<file path="config.mk">
export PLATFORM = ihp-sg13g2
export DESIGN_NAME = serial_subtractor
export DESIGN_NICKNAME = d
export VERILOG_FILES = /design/src/rtl/serial_subtractor.sv
export SDC_FILE = /design/constraint.sdc
export NUM_CORES = 1
export LEC_CHECK = 0
export ABC_AREA = 1
export BUFFER_PORTS_ARGS = -buffer_cell sg13g2_buf_2
export CORE_ASPECT_RATIO = 1.2
export CORE_MARGIN = 25
export CORE_UTILIZATION = 25
export DETAILED_ROUTE_END_ITERATION = 7
export PLACE_DENSITY = 0.43
export SETUP_SLACK_MARGIN = 0.5
export SKIP_CTS_REPAIR_TIMING = 1
export SYNTH_ARGS = -nofsm -noshare
export SYNTH_HDL_FRONTEND = slang
export SYNTH_SLANG_ARGS = --single-unit
</file>
<file path="constraint.sdc">
create_clock -name clk -period 2.1 [get_ports clk]
set_clock_uncertainty 0.15 [all_clocks]
set_input_delay 0.105 -clock clk [delete_from_list [all_inputs] [get_ports clk]]
set_output_delay 0.105 -clock clk [all_outputs]
set_load 0.02 [all_outputs]
</file>
<file path="src/rtl/serial_subtractor.sv">
`timescale 1ns/1ps
`default_nettype none
// ============================================================================
// Module      : serial_subtractor
// Description : Bit-serial two's-complement subtractor (diff = a - b), LSB
//               first, with a start/busy/done handshake.
// Revision    : 1.0 - initial release
// ============================================================================
module serial_subtractor #(
  parameter int WIDTH = 8
) (
  input  logic             clk,
  input  logic             rst,
  input  logic             start,
  input  logic [WIDTH-1:0] a,
  input  logic [WIDTH-1:0] b,
  output logic             busy,
  output logic             done,
  output logic [WIDTH-1:0] diff,
  output logic             borrow,
  output logic             overflow
);

  localparam int            CW     = $clog2(WIDTH + 1);
  localparam logic [CW-1:0] C_LAST = CW'(WIDTH - 1);

  typedef enum logic [1:0] {
    S_IDLE = 2'd0,
    S_RUN  = 2'd1,
    S_DONE = 2'd2
  } state_t;

  state_t           r_state;
  state_t           w_next;

  logic [WIDTH-1:0] r_sa;
  logic [WIDTH-1:0] r_sb;
  logic             r_amsb;
  logic             r_bmsb;
  logic             r_bflop;
  logic [CW-1:0]    r_cnt;
  logic [WIDTH-1:0] r_diff;
  logic             r_borrow;
  logic             r_ovf;

  logic             w_ai;
  logic             w_bi;
  logic             w_d;
  logic             w_bout;
  logic             w_last;
  logic             w_ovf;
  logic [WIDTH-1:0] w_res_next;
  logic [WIDTH-1:0] w_sa_sh;
  logic [WIDTH-1:0] w_sb_sh;

  // Full-subtractor cell
  assign w_ai   = r_sa[0];
  assign w_bi   = r_sb[0];
  assign w_d    = w_ai ^ w_bi ^ r_bflop;
  assign w_bout = (~w_ai & w_bi) | (~(w_ai ^ w_bi) & r_bflop);
  assign w_last = (r_cnt == C_LAST);
  // The last cell output is the sign bit of the result.
  assign w_ovf  = (r_amsb != r_bmsb) && (w_d != r_amsb);

  generate
    if (WIDTH == 1) begin : g_one
      assign w_res_next = w_d;
      assign w_sa_sh    = 1'b0;
      assign w_sb_sh    = 1'b0;
    end else begin : g_multi
      // Partial result; the final bit is merged straight into diff.
      logic [WIDTH-2:0] r_res;

      always_ff @(posedge clk) begin
        if (rst) begin
          r_res <= '0;
        end else if (r_state == S_RUN) begin
          r_res <= w_res_next[WIDTH-1:1];
        end
      end

      assign w_res_next = {w_d, r_res};
      assign w_sa_sh    = {1'b0, r_sa[WIDTH-1:1]};
      assign w_sb_sh    = {1'b0, r_sb[WIDTH-1:1]};
    end
  endgenerate

  always_ff @(posedge clk) begin
    if (rst) begin
      r_state <= S_IDLE;
    end else begin
      r_state <= w_next;
    end
  end

  always_comb begin
    w_next = r_state;
    case (r_state)
      S_IDLE:  if (start) w_next = S_RUN;
      S_RUN:   if (w_last) w_next = S_DONE;
      S_DONE:  w_next = S_IDLE;
      default: w_next = S_IDLE;
    endcase
  end

  always_ff @(posedge clk) begin
    if (rst) begin
      r_sa     <= '0;
      r_sb     <= '0;
      r_amsb   <= 1'b0;
      r_bmsb   <= 1'b0;
      r_bflop  <= 1'b0;
      r_cnt    <= '0;
      r_diff   <= '0;
      r_borrow <= 1'b0;
      r_ovf    <= 1'b0;
    end else begin
      case (r_state)
        S_IDLE: begin
          if (start) begin
            r_sa    <= a;
            r_sb    <= b;
            r_amsb  <= a[WIDTH-1];
            r_bmsb  <= b[WIDTH-1];
            r_bflop <= 1'b0;
            r_cnt   <= '0;
          end
        end
        S_RUN: begin
          r_sa    <= w_sa_sh;
          r_sb    <= w_sb_sh;
          r_bflop <= w_bout;
          r_cnt   <= r_cnt + CW'(1);
          if (w_last) begin
            r_diff   <= w_res_next;
            r_borrow <= w_bout;
            r_ovf    <= w_ovf;
          end
        end
        default: ;
      endcase
    end
  end

  assign busy     = (r_state == S_RUN);
  assign done     = (r_state == S_DONE);
  assign diff     = r_diff;
  assign borrow   = r_borrow;
  assign overflow = r_ovf;

endmodule
`default_nettype wire
</file>
==> results of run 1 <==
worst paths after layout:
check,from,to,slack [ps]
worst min register to register,diff[0],diff[0],140
worst min-delay path,start,r_bflop,130
worst max-delay path,r_state[0],busy,670
worst max register to register,r_state[0],r_sa[0],750
worst min-delay path, stage by stage:
cell and delay (ps):
sg13g2_buf_2 60, sg13g2_o21ai_1 150, sg13g2_a21oi_1 120, sg13g2_nor2_1 30
sequential cells by signal, summed over array words and instances (netlist names):
signal / count
borrow: 1
diff: 8
g_multi.r_res: 7
overflow: 1
r_amsb: 1
r_bflop: 1
r_bmsb: 1
r_cnt: 4
r_sa: 8
r_sb: 8
r_state: 2
power by group through the flow:
stage / registers, mW / clock network [mW] / logic [mW]
floorplan: 1.15 / 0 / 0.0700
global placement: 1.15 / 0 / 0.101
detailed placement: 1.15 / 0 / 0.100
CTS: 1.14 / 0.371 / 0.101
global route: 1.14 / 0.410 / 0.137
finish: 1.14 / 0.352 / 0.119
cells in the final DEF (no fill, tap or decap):
master | netlist | layout
sg13g2_a21oi_1 | 28 | 28
sg13g2_a22oi_1 | 14 | 14
sg13g2_buf_1 | 4 | 16
sg13g2_buf_2 | 5 | 30
sg13g2_buf_4 | 0 | 9
sg13g2_dfrbpq_1 | 42 | 42
sg13g2_dlygate4sd3_1 | 0 | 17
sg13g2_inv_1 | 22 | 28
sg13g2_inv_2 | 1 | 1
sg13g2_nand2_1 | 27 | 27
sg13g2_nand2_2 | 2 | 2
sg13g2_nand3_1 | 12 | 12
sg13g2_nor2_1 | 9 | 9
sg13g2_nor2_2 | 2 | 2
sg13g2_nor2b_1 | 3 | 3
sg13g2_nor3_1 | 1 | 1
sg13g2_nor3_2 | 1 | 1
sg13g2_o21ai_1 | 23 | 23
sg13g2_tiehi | 1 | 42
sg13g2_xnor2_1 | 2 | 2
per-layer routing:
| metal | vias to the layer above | track usage |
|---|---|---|
| Metal4 | 0 | 0 |
| Metal3 | 13 | 0.0600 |
| Metal1 | 881 | - |
| Metal5 | - | 0 |
| Metal2 | 639 | 0.0818 |
cell type report:
cell class	count	area share
flip-flops and latches	42	0.465
multi-input cells	124	0.251
tie cells	42	0.0688
clock buffers	9	0.0295
repair buffers	63	0.150
inverters	23	0.0287
clock inverters	6	0.00737
stage by stage:
step,hold slack (ps),instances,cell area (µm²),worst slack [ps]
6_report,126,309,4430,675
5_1_grt,143,309,4430,539
4_1_cts,-119,292,4150,634
3_5_place_dp,132,277,3990,754
3_3_place_gp,128,277,3990,794
2_1_floorplan,66.4,241,3700,1050
kinds of logic (layout without fill, tap and decap cells):
family,count (synthesis),in the layout,share of synthesized area
buffers and inverters,33,101,0.0662
AOI/OAI and AO/OA,65,65,0.181
other,1,42,0.00213
and+or+nand+nor,57,57,0.137
DFF,42,42,0.605
xor gates and xnor gates,2,2,0.00854
==> results.txt, run 1 <==
The flow ran to the end, and the final reports show no timing, DRC or antenna violations. The chip height was 178 µm. The die covers 0.0278 mm².

The tools report the number of warnings issued by yosys as 1. In this run the top signal layer used is Metal4. The power density over the cells works out to 363 mW/mm². The tools report the overall track demand over capacity in global routing as 0.0349. The run gives 0.258 as the starting utilization of the core area.

In the detailed route, the total length drawn on Metal3 is 2990 µm. The final layout contains routed wiring with a total length of 6510 µm. The share of the cycle needed by the critical path after routing is 0.679, and the chip width is 156 µm.

Compared with the post-synthesis result, the final layout area differs by 30.3%. The worst setup path is captured at a primary output. The minimum clock period after layout is 1430 ps, and the required time at the worst-slack endpoint is 1850 ps. The tools report the headroom to the max-slew limit as 0.880. Traced cell by cell, the critical path runs through inv_1 -> nor2_2 -> buf_1 -> buf_1 -> buf_2.

Counting instances in the post-synthesis netlist gives the leading cell types as 42 x sg13g2_dfrbpq_1, 28 x sg13g2_a21oi_1, 27 x sg13g2_nand2_1. The largest net degree at the start of global routing is 9, and the number of clock buffers inserted by TritonCTS is 9. By area the synthesized netlist is led by sg13g2_dfrbpq_1 61%, sg13g2_a21oi_1 7.5%, sg13g2_o21ai_1 6.1%. The logs give 0 ps for the setup TNS after final layout and 0 for the global-route congestion overflow total.

The total of max-cap violations was 0; the number of detailed-route iterations in the first pass was 4. The tools report the final core utilization as 0.336. Setup violations remaining at the end of the flow were counted as 0. The class of the tightest hold or removal check is input port to flop.

The internal power of the cells totals 1.34 mW. The clock tree synthesis step divided the H-tree into 3 levels. Along the worst path, the maximum fanout reaches 8. Counting buffers and inverters, the worst setup path is 5 cells deep. The root buffer cell chosen for the clock tree is sg13g2_buf_4. Detailed routing placed a total of 37 µm of wire on Metal4. Total power for the finished layout comes to 1.61 mW.

The repair_antennas step left the layout with diodes totalling 0. For the worst flop-to-flop path, the logic depth is 5. The slowest stage of the critical path belongs to the cell sg13g2_dfrbpq_1.

The switching portion of total power came out at 0.165. The multi-input combinational cells in the finished layout cover a total of 0.00111 mm². The CTS clock-pin slew for the worst setup and hold paths was 50 ps.

The most numerous cell on the critical path was sg13g2_buf_1. The worst setup path is launched from a flop. The area share of the largest cell type after synthesis was 0.605; the total leakage power was 559 nW. Using the TritonRoute via totals, the vias-per-cell ratio works out to 4.96. The number of hold-slack violations in the final timing report came out at 0. The via count is 1533, and the number of standard cells after synthesis is 200.

After synthesis, the mean cell area works out to 17.0 µm². Data on the critical path arrives at its endpoint at 1170 ps. Fraction of final layout cells with drive strength greater than 1: 0.146. Source-to-sink clock delay at the later pin of the worst-skew pair: 230 ps.

The logs give 19 for the number of different library cells in the post-synthesis netlist and 0 for the number of max-fanout violations in the final report. For the number of top-level pins, the log shows 31. sg13g2_dfrbpq_1 is the most common cell in the netlist. For the number of core rows, the log shows 33. On the critical path the largest part of the delay comes from buffers and inverters. The register area came out at 0.00206 mm². The proportion of power drawn by combinational gates is 0.074, and the placed wire-length estimate is 5170 µm. The DRC violation count after routing is 0, and the proportion of synthesized chip area in sequential cells is 0.605. The longest clock path from root to sink contains 2 buffers. Routability-driven placement finished with a final weighted congestion of 0.481. In this run the standard cell core region covers 0.0132 mm².

The clock power share was 0.219; the power spent charging and discharging nets was 0.266 mW. For the pin with the worst max-slew slack, the measured transition is 300 ps. The cell type contributing the most total cell area after synthesis was sg13g2_dfrbpq_1. Timing would allow up to 702 MHz. The number of sinks handled by clock tree synthesis was 42; the maximum cell stage delay along the critical path was 250 ps.

Setup repair after global routing left no endpoint under its margin. The number of buffers and inverters on the critical path is 4. The run gives 0.708 as the sequential power share.

By startpoint and endpoint, the worst setup path is classified as flop to primary output. After synthesis the netlist holds a flip-flop and latch count of 42. For the maximum vdd drop, the log shows 6330 µV. Port buffering added 30 buffers.

The first-pass GRT wire length was 10400 µm. For this block, wires on Metal2 add up to 3480 µm. In this run the remaining antenna-violating nets after routing total 0. For this run, the post-layout net count is 324. Via count of the first global-routing pass: 1614.

The well-tap cell count came out at 0. TritonCTS built the clock tree. The initial antenna violation count is 0, and the average wire per cell in the routed design is 21.1 µm. After the first detailed-routing iteration, the DRC count stood at 51. For the count of pins over their slew limit, the log shows 0. The most used flip-flop cell after synthesis is sg13g2_dfrbpq_1.

Counting instances, the worst hold path has a depth of 4. In this run the cell area of the synthesized design comes to 0.00340 mm². After filler insertion, the fill cell instance count of the layout stands at 896.
Power figures use the tool's default switching activity.
==> inputs of run 2 (changes only) <==
clock period = 1.35 ns   (was 2.1 ns; I/O delays follow)
==> results.txt, run 2 (synthesis gave the netlist of run 1 again) <==
The final RePlAce weighted congestion came out at 0.478 (-0.60%). The maximum cell stage delay along the critical path was 200 ps (-50 ps). The worst setup path is launched from a flop.

The total number of nets in the final design is 355 (+9.6%), and the fraction of final layout cells with drive strength greater than 1 is 0.267 (+0.121). The total of max-cap violations came out at 0 (unchanged). TritonCTS built the clock tree.

The switching portion of total power was 0.171 (+0.00549). Number of max-fanout violations in the final report: 0 (unchanged). The detailed-route wire length came out at 7050 µm (+8.3%). The logs give 0.104 (+0.030) for the proportion of power drawn by combinational gates and 0 ps (unchanged) for the setup TNS after final layout. The source-to-sink clock delay at the later pin of the worst-skew pair came out at 230 ps (about the same). Counting stages on the worst path, the most repeated cell is sg13g2_nand2_2. The detail-routed via count per cell was 4.84 (-2.4%); the number of clock buffers inserted by TritonCTS was 9 (unchanged).

The power density over the cells was 519 mW/mm² (+43%); the largest net degree at the start of global routing was 9 (unchanged). The total inserted antenna cells was 0 (unchanged). Traced cell by cell, the critical path runs through nand2_2 -> nor3_2 -> nand2_2 -> inv_4 -> nand2_2 -> buf_8 -> o21ai_1. The total leakage power is 533 nW (-4.5%). The number of nets with antenna violations after detailed routing came out at 0 (unchanged). Chip width: 156 µm (unchanged).

Global-route congestion overflow total: 0 (unchanged). The number of buffers and inverters on the critical path works out to 2 (-2). The worst setup path is captured at a flop.

Chip height: 178 µm (unchanged). The tools report the count of pins over their slew limit as 0 (unchanged). Setup repair after global routing could not meet its margin everywhere. For the count of final setup violators, the log shows 0 (unchanged). The tools report the number of core rows as 33 (unchanged).

Type of the setup path with the least slack: flop to flop. The CTS clock-pin slew for the worst setup and hold paths was 50 ps (about the same); the internal power consumption was 2.16 mW (+61%). Leaving out fill and tap cells, the most frequent cell in the layout is sg13g2_tiehi. The power spent charging and discharging nets is 0.446 mW (+67%), and the endpoint arrival time on the critical path is 1020 ps (-150 ps). For the first-pass GRT wire length, the log shows 10300 µm (-0.62%). The total area of multi-input combinational cells was 0.00118 mm² (+6.2%). The run gives 163 ps (-591 ps) as the setup slack after placement. The logs give 286 ps (-389 ps) for the worst setup slack after layout and 1300 ps (-550 ps) for the required time at the worst-slack endpoint. The via count of the first global-routing pass was 1632 (+1.1%); the minimum clock period after layout was 1060 ps. The run finished with clean final reports. In the layout the commonest cells are 42 x sg13g2_tiehi, 37 x sg13g2_dfrbpq_1, 35 x sg13g2_buf_2. The number of violations reported at the end of detailed-routing iteration 0 was 44 (-14%); the slew at the pin closest to its max-slew limit was 244 ps (-55.4 ps).

For the well-tap cell count, the log shows 0 (unchanged). The path class of the tightest hold or removal check is input port to flop. The maximum vdd drop was 10500 µV (+66%). The via count is 1652 (+7.8%), and the layout overhead on the synthesized area is 47.9%.

The number of sinks handled by clock tree synthesis came out at 42 (unchanged). The logs give 0.903 (+0.0221) for the headroom to the max-slew limit and 0.258 (unchanged) for the starting utilization of the core area. The overall track demand over capacity in global routing came out at 0.0351 (+0.000181).

The share of the cycle needed by the critical path after routing is 0.788, and the placed wire-length estimate is 5150 µm (-0.40%). Average wire per cell in the routed design: 20.7 µm (-1.8%). The run gives 3 (unchanged) as the CTS H-tree depth.

The floorplan die area was 0.0278 mm² (unchanged); the number of hold-slack violations in the final timing report was 0 (unchanged). The logs give 0.0132 mm² (unchanged) for the core region area and 2 (unchanged) for the buffer levels on the longest clock path. The number of detailed-route iterations in the first pass was 4 (unchanged). The sequential power share came out at 0.681 (-0.027).

Initial antenna violation count: 0 (unchanged). The run gives 0.215 (-0.004) as the clock power share. The tools report the library cell used as clock root buffer as sg13g2_buf_4.

The number of filler cells placed in the layout was 866 (-3.3%); the maximum fanout count along the critical path was 7 (-1). For this design, the slowest cell found on the critical path is sg13g2_dfrbpq_2. The register area came out at 0.00207 mm² (+0.44%). The critical path's top delay family is simple AND/OR/NAND/NOR gates. For the DRC violation count after routing, the log shows 0 (unchanged). Timing would allow up to 940 MHz. The number of I/O port buffers was 30 (unchanged). The number of top-level pins came out at 31 (unchanged).
[run 2: per-stage QoR]
step	utilization	instances	hold slack (ps)	power [mW]	cell area [µm²]
after floorplan	-	241	28.9	1.90	3750
after global placement	0.308	281	97.1	1.96	4060
after detailed placement	0.308	281	97.3	1.96	4060
after CTS	0.321	297	-158	2.53	4230
after global routing	0.382	341	11.4	2.73	5030
final	0.382	341	4.91	2.61	5030
[run 2: tightest hold or removal path, cell delays in order]
cell	delay [ps]
sg13g2_buf_2	70
sg13g2_buf_1	160
sg13g2_a21oi_2	50
[run 2: area by class of cell]
type                            instances  share of cell area
Tie cell                               42              0.0606
Clock inverter                          6             0.00649
Multi-Input combinational cell        124               0.234
Sequential cell                        42               0.411
Clock buffer                           10              0.0274
Inverter                               23              0.0274
Timing Repair Buffer                   94               0.233
[run 2: worst paths after layout]
path	startpoint	to	slack [ps]	cells past startpoint
max	r_cnt[0]	diff[5]	290	7
min	rst	r_sb[4]	5	3
max reg2reg	r_cnt[0]	diff[5]	290	7
min reg2reg	diff[1]	diff[1]	140	2
[run 2: metal layers]
metal	wire [µm]	vias to the layer above	global-route usage
Metal3	3100	13	0.0590
Metal5	0	-	0
Metal2	3900	696	0.0840
Metal1	-	943	-
Metal4	52	0	0
[run 2: power groups by stage]
stage / Clock [mW] / Combinational [mW] / Sequential [mW]
2_1_floorplan: 0 / 0.115 / 1.79
3_3_place_gp: 0 / 0.166 / 1.80
3_5_place_dp: 0 / 0.166 / 1.80
4_1_cts: 0.595 / 0.166 / 1.77
5_1_grt: 0.648 / 0.301 / 1.78
6_report: 0.562 / 0.271 / 1.78
